<file path="src/rtl/if_stage_pkg.sv">
// Shared fetch-stage types: FSM encodings, IF/ID entry layout, reset constants.
// Latency: n/a (declarations only).
// Backpressure: n/a.
package if_stage_pkg;

    typedef enum logic [1:0] {
        REQ  = 2'd0,
        WAIT = 2'd1,
        FULL = 2'd2
    } if_state_t;

    localparam logic [31:0] NOP_INSTR_DEF = 32'h0000_0000;  // sll $0,$0,0
    localparam logic [31:0] RESET_PC_DEF  = 32'h0000_0000;

    // One fetched instruction together with the PC it was fetched from.
    typedef struct packed {
        logic [31:0] instr;
        logic [31:0] pc;
    } fetch_ent_t;

    // Force a byte address onto a word boundary.
    function automatic logic [31:0] align_word(input logic [31:0] addr);
        return addr & ~32'h0000_0003;
    endfunction

endpackage

</file>
<file path="src/rtl/if_stage_if.sv">
// Instruction-memory fetch bus: req/gnt address phase, in-order rvalid data phase.
// Latency: set by the memory; the fetch side keeps at most one request outstanding.
// Backpressure: master holds req/addr stable until gnt; rvalid cannot be stalled.
interface if_stage_if;

    logic        req;
    logic [31:0] addr;
    logic        gnt;
    logic        rvalid;
    logic [31:0] rdata;

    modport master (output req, addr, input gnt, rvalid, rdata);
    modport slave  (input req, addr, output gnt, rvalid, rdata);

endinterface

</file>
<file path="src/rtl/if_skid_buf.sv">
// One-entry {instr,pc} holding register for a response that cannot enter IF/ID.
// Latency: push visible on dout/full the next cycle.
// Backpressure: none internally; the owner must not push into a full entry without popping.
module if_skid_buf
    import if_stage_pkg::*;
(
    input  logic       clk,
    input  logic       rstn,
    input  logic       push,
    input  logic       pop,
    input  logic       clear,
    input  fetch_ent_t din,
    output fetch_ent_t dout,
    output logic       full
);

    fetch_ent_t ent;

    // Clear beats push beats pop; push with pop replaces the entry in place.
    always_ff @(posedge clk) begin
        if (!rstn) begin
            full <= 1'b0;
            ent  <= '0;
        end else if (clear) begin
            full <= 1'b0;
        end else if (push) begin
            full <= 1'b1;
            ent  <= din;
        end else if (pop) begin
            full <= 1'b0;
        end
    end

    assign dout = ent;

endmodule

</file>
<file path="src/rtl/if_stage.sv">
// MIPS instruction-fetch stage: owns the PC, fetches over imem, fills the IF/ID register.
// Latency: grant to IF/ID is one cycle after rvalid; peak one instruction every two cycles.
// Backpressure: stall_i holds IF/ID; an in-flight response parks in a one-entry skid and fetch pauses.
module if_stage
    import if_stage_pkg::*;
#(
    parameter logic [31:0] RESET_PC  = RESET_PC_DEF,
    parameter logic [31:0] NOP_INSTR = NOP_INSTR_DEF
) (
    input  logic              clk,
    input  logic              rstn,
    input  logic              stall_i,
    input  logic              redirect_valid,
    input  logic [31:0]       redirect_pc,
    if_stage_if.master        imem,
    output logic [31:0]       id_instr,
    output logic [31:0]       id_pc,
    output logic              id_valid
);

    if_state_t   state_q, state_d;
    logic [31:0] pc_q;
    logic [31:0] pend_pc_q;      // PC of the single outstanding request
    logic        drop_q;         // outstanding response belongs to a squashed path
    logic        redir_pend_q;   // redirect arrived while the request was still waiting for gnt
    logic [31:0] redir_tgt_q;

    logic        redir;
    logic [31:0] redir_tgt;
    logic        grant;
    logic        resp;
    logic        resp_use;
    logic        skid_push;
    logic        skid_pop;
    logic        skid_full;
    logic        skid_full_next;
    fetch_ent_t  skid_din;
    fetch_ent_t  skid_dout;

    // A redirect seen during a stall is ignored; decode repeats it afterwards.
    assign redir     = redirect_valid & ~stall_i;
    assign redir_tgt = align_word(redirect_pc);

    assign grant    = (state_q == REQ) & imem.gnt;
    assign resp     = (state_q == WAIT) & imem.rvalid;
    assign resp_use = resp & ~drop_q & ~redir;

    // A usable response goes straight to IF/ID only when IF/ID can take it and nothing older waits.
    assign skid_push      = resp_use & (stall_i | skid_full);
    assign skid_pop       = ~stall_i & skid_full;
    assign skid_full_next = ~redir & (skid_push | (skid_full & ~skid_pop));
    assign skid_din       = '{instr: imem.rdata, pc: pend_pc_q};

    assign imem.req  = rstn & (state_q == REQ);
    assign imem.addr = pc_q;

    if_skid_buf u_skid (
        .clk   (clk),
        .rstn  (rstn),
        .push  (skid_push),
        .pop   (skid_pop),
        .clear (redir),
        .din   (skid_din),
        .dout  (skid_dout),
        .full  (skid_full)
    );

    // Next fetch state: resume requesting only once the skid is empty.
    always_comb begin
        state_d = state_q;
        case (state_q)
            REQ:     if (grant) state_d = WAIT;
            WAIT:    if (resp) state_d = skid_full_next ? FULL : REQ;
            FULL:    if (redir || !skid_full_next) state_d = REQ;
            default: state_d = REQ;
        endcase
    end

    // Fetch state register.
    always_ff @(posedge clk) begin
        if (!rstn) state_q <= REQ;
        else       state_q <= state_d;
    end

    // PC, outstanding-request PC, and squash bookkeeping for redirects.
    always_ff @(posedge clk) begin
        if (!rstn) begin
            pc_q         <= RESET_PC;
            pend_pc_q    <= RESET_PC;
            drop_q       <= 1'b0;
            redir_pend_q <= 1'b0;
            redir_tgt_q  <= RESET_PC;
        end else if (grant) begin
            pend_pc_q    <= pc_q;
            redir_pend_q <= 1'b0;
            if (redir) begin
                pc_q   <= redir_tgt;
                drop_q <= 1'b1;
            end else if (redir_pend_q) begin
                pc_q   <= redir_tgt_q;
                drop_q <= 1'b1;
            end else begin
                pc_q <= pc_q + 32'd4;
            end
        end else begin
            // The raised request keeps its address; remember the target for after the grant.
            if (redir && state_q == REQ) begin
                redir_pend_q <= 1'b1;
                redir_tgt_q  <= redir_tgt;
            end else if (redir) begin
                pc_q <= redir_tgt;
            end
            if (resp)                        drop_q <= 1'b0;
            else if (redir && state_q == WAIT) drop_q <= 1'b1;
        end
    end

    // IF/ID register: redirect bubble, hold on stall, else skid, fresh response, or bubble.
    always_ff @(posedge clk) begin
        if (!rstn) begin
            id_valid <= 1'b0;
            id_instr <= NOP_INSTR;
            id_pc    <= 32'h0;
        end else if (redir) begin
            id_valid <= 1'b0;
            id_instr <= NOP_INSTR;
        end else if (!stall_i) begin
            if (skid_full) begin
                id_valid <= 1'b1;
                id_instr <= skid_dout.instr;
                id_pc    <= skid_dout.pc;
            end else if (resp_use) begin
                id_valid <= 1'b1;
                id_instr <= imem.rdata;
                id_pc    <= pend_pc_q;
            end else begin
                id_valid <= 1'b0;
                id_instr <= NOP_INSTR;
            end
        end
    end

endmodule

</file>
<file path="src/flat_wrapper.sv">
// flat-port wrapper written by rule: the top's interface ports become plain ports
module if_stage_flat import if_stage_pkg::*;
#(
    parameter logic [31:0] RESET_PC  = RESET_PC_DEF,
    parameter logic [31:0] NOP_INSTR = NOP_INSTR_DEF
)
  (clk, rstn, stall_i, redirect_valid, redirect_pc, id_instr, id_pc, id_valid, imem_req, imem_addr, imem_gnt, imem_rvalid, imem_rdata);
  if_stage_if imem_i ();
  input  logic clk;
  input  logic rstn;
  input  logic stall_i;
  input  logic redirect_valid;
  input  logic [31:0] redirect_pc;
  output logic [31:0] id_instr;
  output logic [31:0] id_pc;
  output logic id_valid;
  output wire logic [$bits(imem_i.req)-1:0] imem_req;
  output wire logic [$bits(imem_i.addr)-1:0] imem_addr;
  input wire logic [$bits(imem_i.gnt)-1:0] imem_gnt;
  input wire logic [$bits(imem_i.rvalid)-1:0] imem_rvalid;
  input wire logic [$bits(imem_i.rdata)-1:0] imem_rdata;
  assign imem_req = imem_i.req;
  assign imem_addr = imem_i.addr;
  assign imem_i.gnt = imem_gnt;
  assign imem_i.rvalid = imem_rvalid;
  assign imem_i.rdata = imem_rdata;
  if_stage #(.RESET_PC(RESET_PC), .NOP_INSTR(NOP_INSTR)) u_core (.clk(clk), .rstn(rstn), .stall_i(stall_i), .redirect_valid(redirect_valid), .redirect_pc(redirect_pc), .imem(imem_i), .id_instr(id_instr), .id_pc(id_pc), .id_valid(id_valid));
endmodule
</file>
<file path="config.mk">
export PLATFORM = asap7
export DESIGN_NAME = if_stage_flat
export DESIGN_NICKNAME = d
export VERILOG_FILES = /design/src/rtl/if_stage_pkg.sv /design/src/rtl/if_stage_if.sv /design/src/rtl/if_skid_buf.sv /design/src/rtl/if_stage.sv /design/src/flat_wrapper.sv
export SDC_FILE = /design/constraint.sdc
export NUM_CORES = 1
export LEC_CHECK = 0
export ABC_CLOCK_PERIOD_IN_PS = 321
export BUFFER_PORTS_ARGS = -buffer_cell BUFx4_ASAP7_75t_R
export CELL_PAD_IN_SITES_DETAIL_PLACEMENT = 1
export CELL_PAD_IN_SITES_GLOBAL_PLACEMENT = 1
export CORE_ASPECT_RATIO = 1.5
export CORE_MARGIN = 0.5
export CORE_UTILIZATION = 41
export CORNER = TC
export CTS_CLUSTER_DIAMETER = 25
export DETAILED_ROUTE_END_ITERATION = 8
export PLACE_DENSITY = 0.86
export RECOVER_POWER = 100
export SLEW_MARGIN = 10
export SYNTH_ARGS = -nofsm -noshare
export SYNTH_HDL_FRONTEND = slang
export SYNTH_SLANG_ARGS = --single-unit
</file>
<file path="constraint.sdc">
# times in ps, capacitances in fF
create_clock -name clk -period 321 [get_ports clk]
set_clock_uncertainty 5 [all_clocks]
set_input_delay 32.1 -clock clk [delete_from_list [all_inputs] [get_ports clk]]
set_output_delay 32.1 -clock clk [all_outputs]
set_load 0.5 [all_outputs]
</file>
# Word-level counts from Yosys, hierarchy flattened
# Cells that the tools add are included.
[totals]
regBits = 228
in_bits = 70
elab_cells = 78
[op_classes]
n_addsub = 1
n_eq_ne = 7
mux = 23
bitwise_logic = 18
n_reduce_logical = 17
[op_table]
columns = ["op", "count"]
rows = [
  ["2-to-1 mux 32 bit", 9],
  ["adder 32 x 3 -> 32 bit, second input constant", 1],
  ["bitwise AND 1 bit", 10],
  ["2-to-1 mux 1 bit", 9],
  ["2-to-1 mux 2 bit", 4],
  ["inequality test 2 x 1 -> 1 bit, second input constant", 4],
  ["AND reduction 2 bit", 4],
  ["NOT 1 bit", 6],
  ["one-hot mux 2 bit (3 select lines)", 1],
  ["AND reduction 3 bit", 2],
  ["nonzero test 2 bit", 3],
  ["OR reduction 2 bit", 2],
  ["inequality test 3 x 1 -> 1 bit, second input constant", 1],
  ["nonzero test 3 bit", 1],
  ["equality test 2 x 1 -> 1 bit, second input constant", 1],
  ["equality test 2 bit, second input constant", 1],
  ["logical AND 1 bit", 2],
  ["logical NOT 2 bit", 1],
  ["OR 1 bit", 2],
  ["logical NOT 1 bit", 1],
  ["logical OR 1 bit", 1],
]

# Logic depth before layout (Yosys ltp)
# Gate-level depths: netlist (run 1).
[depth]
depth_word = 11
depth_mapped = 9

# Hierarchy
# From an unflattened synthesis (run 1), not the netlist that was laid out.
[unflattened]
hier_cells = 1241
hier_area_um2 = 156.021
[by_module_without_submodules]
columns = ["mod", "instances", "cells_each", "area_per_inst_um2", "seq_area_each_um2"]
rows = [
  ["if_stage", 1, 951, 118.273, 46.364],
  ["if_skid_buf", 1, 290, 37.748, 18.954],
]

# Least setup slack after synthesis (run 1)
# Ideal clock, no wire load.
[synth_path]
path_kind = "reg-to-reg"
from = "register u_core.pc_q[4], in the netlist u_core.imem.addr[4]"
to = "register u_core.pc_q[28], in the netlist u_core.imem.addr[28]"
setup_ps = 20.1
arrival_ps = 294.6
t_required_ps = 295.9
path_slack_ps = 1.3
stages_incl_launch_ff = 9
path_cell_list = "DFFHQNx1 > OR5x1 > BUFx6f > OR3x1 > BUFx6f > BUFx3 > OR3x1 > AOI21x1 > OA211x2"
[synth_between]
elab_chain_len = 4
[synth_rtl]
columns = ["item", "line", "text"]
rows = [
  ["start: declaration", "if_stage.sv:22", "logic [31:0] pc_q;"],
  ["start signal: assignment", "if_stage.sv:97", "pc_q <= redir_tgt;"],
  ["start signal: assignment", "if_stage.sv:100", "pc_q <= redir_tgt_q;"],
  ["start signal: assignment", "if_stage.sv:103", "pc_q <= pc_q + 32'd4;"],
  ["adder 32 x 3 -> 32 bit", "if_stage.sv:103", ""],
  ["2-to-1 mux 32 bit", "if_stage.sv:99", "end else if (redir_pend_q) begin"],
  ["2-to-1 mux 32 bit", "if_stage.sv:96", "if (redir) begin"],
  ["2-to-1 mux 32 bit", "if_stage.sv:93", "end else if (grant) begin"],
]
# Every way passes these cells.
# A chain may end at the register's enable or synchronous reset.

# Final worst setup path (run 1)
[layout_path]
from = "register u_core.state_q[0]"
to = "register u_core.u_skid.ent, in the netlist u_core.u_skid.dout[17]"
[layout_between]
elab_chain_len = 6
[layout_rtl]
columns = ["item", "line", "text"]
rows = [
  ["start: declaration", "if_stage.sv:21", "if_state_t state_q, state_d;"],
  ["start signal: assignment", "if_stage.sv:82", "else state_q <= state_d;"],
  ["equality test 2 x 1 -> 1 bit", "if_stage.sv:45", "assign resp = (state_q == WAIT) & imem.rvalid;"],
  ["bitwise AND 1 bit", "if_stage.sv:45", ""],
  ["bitwise AND 1 bit (2 in a row)", "if_stage.sv:46", "assign resp_use = resp & ~drop_q & ~redir;"],
  ["bitwise AND 1 bit", "if_stage.sv:49", "assign skid_push = resp_use & (stall_i | skid_full);"],
  ["AND reduction 2 bit (no line)", "n/a", ""],
  ["end signal: assignment", "if_skid_buf.sv:28", "ent <= din;"],
  ["end: declaration", "if_skid_buf.sv:17", "fetch_ent_t ent;"],
]
# Every way passes these cells.

==> results_dict.tcl, run 1 <==
set metrics [dict create \
    powerDensity_nw_per_um2 9770 \
    critPathLaunchType "register" \
    cts.htree.levels 1 \
    yosys_most_used_dff "DFFHQNx1" \
    dp_cells 1468 \
    io_pins 168 \
    ys_types 33 \
    final_max_slew_viol_count 0 \
    rsz0062_at_grt "false" \
    min_path_type "primary input to register" \
    dr_wl_m3_mm 1.78 \
    tightest_slew_ps 184 \
    outcome "finished, final reports clean" \
    async_reset_ff_frac 0 \
    drt_iter0_drc 314 \
    synth.most_common_cell "DFFHQNx1" \
    critPathSlowestCell "DFFHQNx1" \
    syn_to_final_growth_pct 19.1 \
    finalNonFillerCells 1576 \
    routed_wl_mm 3.51 \
    cts_hold_buffers 64 \
    p_int_mw 1.33 \
    irDropWorstVdd_v 0.00397 \
    die_w_um 16.8 \
    dieHeight_um 24.6 \
    worst-path-max-fanout 60 \
    vias_per_cell 7.33 \
    synth_comb_area_leader "compound AO/OA/AOI/OAI gates" \
    remaining_drc_errors 0 \
    wl_per_cell_um 2.23 \
    ys_seq_area_frac 0.420 \
    sequentialPowerShare 0.503 \
    fin_nets 1467 \
    clock_latency_ps 84 \
    grt_first_pass_wirelength_mm 5.48 \
    gp_congestion 0.567 \
    finalPower_mw 1.78 \
    hold_violations 0 \
    p_leak_nw 170 \
    ys_ff_latch 220 \
    fin_util 0.493 \
    fin_hold_ws_ps 0.146 \
    path_buf_inv 2 \
    cts_repair_resize_count 0 \
    post-cts-setup-buffer-count 0 \
    hold_path.startpoint "imem_rdata[16]" \
    synthSimpleGateAreaFrac 0.164 \
    final_antenna_net_count 0 \
    syn_avg_cell_area_um2 0.128 \
    num_antenna_cells 0 \
    dpl.hpwl_mm 2.39 \
    grt_max_degree 77 \
    final.period_utilization 0.992 \
    cpPeakStageDelay_ps 80 \
    synth_compound_area_frac 0.305 \
    setup_viol 0 \
    fill_cells 2408 \
    vias 11600 \
    dp_slack_ps 11.6 \
    io_buffers 161 \
    switchingPower_mw 0.449 \
    switching_share 0.253 \
    rows 87 \
    numCtsBuffers 12 \
    synthAdderAreaFrac 0.000859 \
    yosys-top-cells-count "220 x DFFHQNx1, 206 x OA211x2, 170 x INVx1, 140 x NAND2x1, 106 x BUFx2" \
    clk_path_buf_depth 3 \
    r2r-start "u_core.state_q[0]" \
    worst_slack_ps 2.61 \
    fin_area_um2 182 \
    max-cap-violations 0 \
    path_delay_family "simple AND/OR/NAND/NOR gates" \
    top_layer_used "M5" \
    clkSinkCount 220 \
    cts_tree "done" \
    first_pass_iters 6 \
    synth-xor-area-share 0.00525 \
    path_cells "INVx1, AND3x1, NAND3x1, BUFx24, NAND2x1, OA211x2" \
    synth_area_leaders "DFFHQNx1 42%, OA211x2 16%, NAND2x1 8.0%, BUFx2 5.1%, INVx1 4.9%" \
    p_comb_frac 0.176 \
    cts_root_buf "BUFx8" \
    drive_gt1_frac 0.426 \
    overflow 0 \
    cp-end-kind "register" \
    core_area_um2 369 \
    arrival_ps 381 \
    cp-startpoint "u_core.state_q[0]" \
    wl_m4_um 257 \
    grtUsageTotal 0.0991 \
    ys_warn_count 1 \
    synthesis.area_um2 153 \
    netlist.area_leader.share 0.420 \
    design.die.area_um2 413 \
    first_global_vias 11000 \
    clk_pin_slew_worst_paths_ps 27 \
    pwr-share-clk 0.320 \
    placed_area_um2 171 \
    critPathKind "register to register" \
    max_freq_mhz 3140 \
    yosysTopAreaCell "DFFHQNx1" \
    synth_cells 1190 \
    required_ps 384 \
    start_util 0.414 \
    setup_tns_ps 0 \
    relSlewSlack 0.425 \
    wirelength_m2_mm 1.34 \
    post-route-min-period_ps 318 \
]
sequential cells by signal, summed over array words and instances, names as in the netlist:
| register | flops |
|---|---|
| u_core.id_instr | 32 |
| u_core.state_q | 2 |
| u_core.imem.addr | 30 |
| u_core.drop_q | 1 |
| u_core.u_skid.full | 1 |
| u_core.redir_pend_q | 1 |
| u_core.id_pc | 30 |
| u_core.redir_tgt_q | 30 |
| u_core.pend_pc_q | 30 |
| u_core.id_valid | 1 |
| u_core.u_skid.dout | 62 |
cell families after synthesis:
logic type      Yosys count
xor+xnor                  5
other cells               1
flops                   220
compound gates          405
buf+inv                 283
fa+ha+maj                 1
simple gates            275
final timing paths:
check | slack [ps] | depth (start not counted) | end
worst max-delay path | 3 | 6 | u_core.u_skid.dout[17]
worst min register to register | 56 | 1 | u_core.drop_q
worst max register to register | 3 | 6 | u_core.u_skid.dout[17]
worst min-delay path | 0.1 | 3 | u_core.u_skid.dout[48]
worst min-delay path: cells and delay by family:
family,cells,cell delay (ps)
AOI/OAI and AO/OA,1,31
buffers and inverters,2,41
power groups by stage:
stage               combinational, mW  clock [mW]  sequential, mW
floorplan                       0.209           0           0.923
global placement                0.293           0           0.924
detailed placement              0.297           0           0.925
CTS                             0.312       0.573           0.897
global route                    0.329       0.595           0.895
finish                          0.314       0.569           0.894
cell type report:
cell class | count | area, µm² | area share
clock inverter | 3 | 0.248 | 0.00136
tap | 174 | 5.07 | 0.0279
clock buffer | 16 | 4.36 | 0.0240
timing repair buffer | 303 | 28.0 | 0.154
tie | 4 | 0.175 | 0.000962
sequential | 220 | 64.2 | 0.353
inverter | 170 | 7.44 | 0.0409
multi-input combinational | 686 | 72.4 | 0.398
metal layers:
metal,vias to the layer above,track usage
M5,0,0.0262
M7,-,0
M4,133,0.0149
M1,4523,-
M3,592,0.208
M6,0,0
M2,6309,0.232
cell usage in the layout (no fill, tap or decap), drive strengths merged:
master / n
OAI21: 10
AO211: 1
NAND2: 140
TIELO: 4
AND3: 14
BUF: 319
AO221: 50
INV: 173
AND4: 4
MAJ: 1
XNOR2: 5
AO32: 2
NAND3: 2
OR5: 4
OAI22: 2
AND2: 12
NOR2: 49
OR4: 15
DFFHQN: 220
AOI221: 4
OA21: 38
NOR3: 5
AOI211: 2
OA31: 2
AOI21: 4
OR2: 8
OA211: 206
AO21: 84
OR3: 22
(Power assumes the default switching activity.)
==> run 2, diff against run 1 <==
--- a/config.mk
+++ b/config.mk
@@ -18,3 +18,2 @@
 export PLACE_DENSITY = 0.86
-export RECOVER_POWER = 100
 export SLEW_MARGIN = 10
==> constraint.sdc (replaced) <==
# times in ps, capacitances in fF
create_clock -name clk -period 321 [get_ports clk]
set_clock_uncertainty 5 [all_clocks]
set_input_delay 16.05 -clock clk [delete_from_list [all_inputs] [get_ports clk]]
set_output_delay 16.05 -clock clk [all_outputs]
set_load 0.5 [all_outputs]
==> run 2 against run 1 <==
Clock power barely moved. Utilization rose by 0.89 points. Sequential power about the same. Global-route usage grew 0.25 points. Combinational power grew 4%. Cell area grew 1.8%. Highest routed layer unchanged.
==> results_dict.tcl, run 2 (synthesized netlist as in run 1, its figures left out) <==
set metrics [dict create \
    start_util 0.414 \
    final_cell_mix "218 x DFFHQNx1, 206 x OA211x2, 170 x INVx1, 161 x BUFx4, 140 x NAND2x1" \
    vias_per_cell 7.26 \
    design.die.area_um2 413 \
    num_antenna_cells 0 \
    wl_per_cell_um 2.18 \
    final.period_utilization 0.989 \
    post-cts-setup-buffer-count 0 \
    rsz0062_at_grt "false" \
    vias 11800 \
    powerDensity_nw_per_um2 9680 \
    irDropWorstVdd_v 0.00402 \
    hold_violations 0 \
    final_common_cell "DFFHQNx1" \
    grt_max_degree 65 \
    cts_root_buf "BUFx8" \
    largest_reg_flops 62 \
    cp-startpoint "u_core.state_q[0]" \
    cpPeakStageDelay_ps 80 \
    cts_tree "done" \
    clk_path_buf_depth 3 \
    fin_nets 1509 \
    syn_to_final_growth_pct 21.3 \
    die_w_um 16.8 \
    r2r-start "u_core.state_q[0]" \
    dpl.hpwl_mm 2.37 \
    io_buffers 161 \
    rows 87 \
    clkSinkCount 220 \
    post-route-min-period_ps 318 \
    overflow 0 \
    grt_first_pass_wirelength_mm 5.63 \
    numCtsBuffers 12 \
    worst-path-max-fanout 64 \
    clock_latency_ps 80 \
    grtUsageTotal 0.102 \
    path_cells "INVx1, AND3x1, NAND3x1, BUFx10, NAND2x1, OA211x2" \
    dp_cells 1468 \
    final_antenna_net_count 0 \
    setup_tns_ps 0 \
    max-cap-violations 0 \
    critPathLaunchType "register" \
    min_path_type "primary input to register" \
    gp_congestion 0.559 \
    clk_pin_slew_worst_paths_ps 19 \
    fill_cells 2459 \
    relSlewSlack 0.563 \
    required_ps 383 \
    dieHeight_um 24.6 \
    holdPathEnd "u_core.u_skid.dout[39]" \
    critPathSlowestCell "DFFHQNx2" \
    max_freq_mhz 3150 \
    remaining_drc_errors 0 \
    drt_iter0_drc 328 \
    outcome "finished, final reports clean" \
    hold_path.startpoint "imem_rdata[7]" \
    cp-end-kind "register" \
    cts.htree.levels 1 \
    whs_path_depth 4 \
    reg2reg_depth 6 \
    critPathKind "register to register" \
    setup_viol 0 \
    first_pass_iters 4 \
    routed_wl_mm 3.54 \
    finalNonFillerCells 1619 \
    drive_gt1_frac 0.444 \
    first_global_vias 11200 \
    p_leak_nw 174 \
    ff2ff_setup_slack_ps 3 \
    tightest_slew_ps 140 \
    io_pins 168 \
    fin_hold_ws_ps 3.50 \
    worstReg2RegEnd "u_core.u_skid.dout[60]" \
    final_max_slew_viol_count 0 \
    core_area_um2 369 \
    arrival_ps 380 \
]
-- run 2: worst max path at each step --
stage / to / slack [ps]
6_report: u_core.u_skid.dout[60] / 3
5_1_grt: u_core.imem.addr[15] / 4
4_1_cts: u_core.imem.addr[15] / 9
3_5_place_dp: u_core.id_pc[20] / 9
3_3_place_gp: u_core.imem.addr[25] / 15
2_1_floorplan: u_core.imem.addr[28] / 1
-- run 2: metrics by stage --
stage                     cell area, µm²  total power [mW]  utilization  setup slack, ps
after global routing                 185              1.83        0.502             3.92
after detailed placement             171              1.22        0.463             8.82
after CTS                            185              1.80        0.501             8.88
final                                185              1.79        0.502             3.38
after global placement               171              1.22        0.463             14.7
after floorplan                      153              1.13            -             1.33
-- run 2: power by group --
part / switching (mW) / internal [mW]
registers: 0.0268 / 0.868
logic: 0.147 / 0.179
clock network: 0.270 / 0.301
-- run 2: per-layer routing --
layer  GRT usage  wire, µm
M2         0.237      1380
M3         0.217      1810
M4        0.0141       231
M5        0.0235       110
M6             0         0
M7             0         0
-- run 2: area by class of cell --
class	instances	area (µm²)	share of cell area
clock buffer	20	4.68	0.0253
inverter	170	7.44	0.0402
multi-input combinational	686	72.4	0.391
sequential	220	64.2	0.347
tap	174	5.07	0.0274
tie	4	0.175	0.000945
timing repair buffer	345	31.2	0.168
-- run 2: repair_timing --
action                                  CTS  global route
hold endpoints to repair                117             1
hold buffers                            130             1
endpoints found under the setup margin    0            13
gates resized for setup                   0             1
-- run 2: worst max-delay path: cells and delay by family (launching register included) --
family / cells / cell delay (ps)
simple gates: 3 / 97
buf+inv: 2 / 59
compound gates: 1 / 31
flops: 1 / 80
==> run 3, diff against run 2 <==
CORE_UTILIZATION = 30   (was 41)
PLACE_DENSITY = 0.69   (was 0.86)
==> run 3 against run 2 <==
Largest power group unchanged. Cell area up 3.2%. The run now ends with setup timing unresolved. Count of clock-buffer cells in the layout shrank 4. Clock power up 1%. Critical endpoint is now u_core.u_skid.dout[34]. Total power rose by 0.97%. Critical path depth grew 1.
==> results_dict.tcl, run 3 (synthesized netlist as in run 1, its figures left out) <==
set metrics [dict create \
    outcome "complete, but fails checks" \
    violations "setup timing" \
    largest_reg_flops 62 \
    path_cells "INVx1, AND3x2, NAND3x1, BUFx24, NAND2x1, OA211x2, BUFx2" \
    cp-endpoint "u_core.u_skid.dout[34]" \
    worstReg2RegEnd "u_core.u_skid.dout[34]" \
    setup_viol 4 \
    remaining_drc_errors 0 \
    r2r-start "u_core.state_q[0]" \
    start_util 0.302 \
    relSlewSlack 0.552 \
    final_common_cell "DFFHQNx1" \
    clkSinkCount 220 \
    cp-end-kind "register" \
    grt_first_pass_wirelength_mm 5.90 \
    drt_iter0_drc 343 \
    dpl.hpwl_mm 2.55 \
    critPathSlowestCell "DFFHQNx1" \
    rsz0062_at_grt "false" \
    post-route-min-period_ps 323 \
    grt_max_degree 77 \
    required_ps 387 \
    io_pins 168 \
    final_antenna_net_count 0 \
    critPathLaunchType "register" \
    drive_gt1_frac 0.465 \
    path_buf_inv 3 \
    dr_wl_m3_mm 1.86 \
    die_w_um 19.4 \
    fin_nets 1566 \
    final_cell_mix "219 x DFFHQNx1, 206 x OA211x2, 184 x BUFx2, 170 x INVx1, 161 x BUFx4" \
    max-cap-violations 0 \
    cp-startpoint "u_core.state_q[0]" \
    min_path_type "primary input to register" \
    irDropWorstVdd_v 0.00363 \
    tightest_slew_ps 143 \
    syn_to_final_growth_pct 25.2 \
    arrival_ps 389 \
    p_leak_nw 183 \
    ff2ff_setup_slack_ps -2 \
    wl_per_cell_um 2.20 \
    core_area_um2 506 \
    num_antenna_cells 0 \
    rows 102 \
    routed_wl_mm 3.76 \
    reg2reg_depth 7 \
    fill_cells 3018 \
    hold_path.startpoint "imem_rvalid" \
    hold_violations 0 \
    fin_util 0.378 \
    cpPeakStageDelay_ps 65 \
    overflow 0 \
    gp_congestion 0.556 \
    wl_m4_um 229 \
    placed_area_um2 173 \
    final.period_utilization 1.01 \
    clk_pin_slew_worst_paths_ps 19 \
    numCtsBuffers 13 \
    vias 12000 \
    first_global_vias 11400 \
    wirelength_m2_mm 1.59 \
    max_freq_mhz 3100 \
    cts.htree.levels 1 \
    dieHeight_um 28.6 \
    grtUsageTotal 0.0803 \
    dp_slack_ps 21.2 \
    path_delay_family "simple AND/OR/NAND/NOR gates" \
    cts_root_buf "BUFx8" \
    design.die.area_um2 556 \
    io_buffers 161 \
    first_pass_iters 4 \
    vias_per_cell 7.02 \
    powerDensity_nw_per_um2 9460 \
    clk_path_buf_depth 3 \
    cts_tree "done" \
    final_max_slew_viol_count 0 \
    clock_latency_ps 83 \
    worst-path-max-fanout 64 \
    cp_num_cells 7 \
    setup_tns_ps -4.17 \
    critPathKind "register to register" \
    fin_area_um2 191 \
    worst_slack_ps -2.06 \
]
==> run 3: cell count changes in the layout (fill, tap and decap cells not counted), moves of 2 or more <==
cell	previous run	this run
BUFx10	5	2
BUFx2	134	184
BUFx24	0	2
BUFx3	45	47
BUFx6f	6	8
INVx5	0	2
==> run 3: report_power, final <==
group / switching [mW] / internal, mW / leakage (nW)
Sequential: 0.0256 / 0.867 / 49.0
Combinational: 0.151 / 0.187 / 127
Clock: 0.299 / 0.278 / 7.11
Total: 0.476 / 1.33 / 183
==> run 3: area by class of cell <==
cell class | instances | area (µm²) | share of cell area
Clock buffer | 16 | 4.08 | 0.0214
Inverter | 170 | 7.44 | 0.0389
Clock inverter | 6 | 0.860 | 0.00450
Tap cell | 204 | 5.95 | 0.0311
Multi-Input combinational cell | 686 | 72.5 | 0.379
Sequential cell | 220 | 64.2 | 0.336
Tie cell | 4 | 0.175 | 0.000915
Timing Repair Buffer | 401 | 36.1 | 0.189
==> run 3: through the flow <==
stage               total power, mW  hold slack (ps)  std cells
CTS                            1.82           0.0470       1701
global route                   1.86          0.00602       1707
detailed placement             1.23             53.4       1501
global placement               1.22             53.0       1501
floorplan                      1.13             24.9       1193
finish                         1.81            0.550       1707
==> run 3: routing by layer <==
layer  GRT usage  vias up  share of wire
M1             -     4723              -
M2         0.190     6644           0.42
M3         0.168      512           0.49
M4        0.0145      107          0.061
M5        0.0162        0          0.024
M6             0        0              0
M7             0        -              0
==> run 3: worst register-to-register path, stage delays in order, from the launching register on <==
cell	delay [ps]
DFFHQNx1	65
INVx1	20
AND3x2	41
NAND3x1	27
BUFx24	38
NAND2x1	69
OA211x2	31
BUFx2	19
==> run 3: how the worst min path moves through the flow <==
stage,end,slack (ps),cells past startpoint
6_report,u_core.drop_q,0.6,4
5_1_grt,u_core.redir_tgt_q[19],0.006,4
4_1_cts,u_core.u_skid.dout[52],0.05,4
3_5_place_dp,u_core.imem.addr[27],53,3
3_3_place_gp,u_core.imem.addr[27],53,3
2_1_floorplan,u_core.imem.addr[27],25,2
==> run 3: timing repair <==
| item | 4_1_cts | 5_1_grt |
|---|---|---|
| hold buffers | 178 | 4 |
| setup endpoints to repair | 0 | 18 |
| setup buffers | 0 | 2 |
| resized for setup | 0 | 1 |
| endpoints found under the hold margin | 121 | 4 |
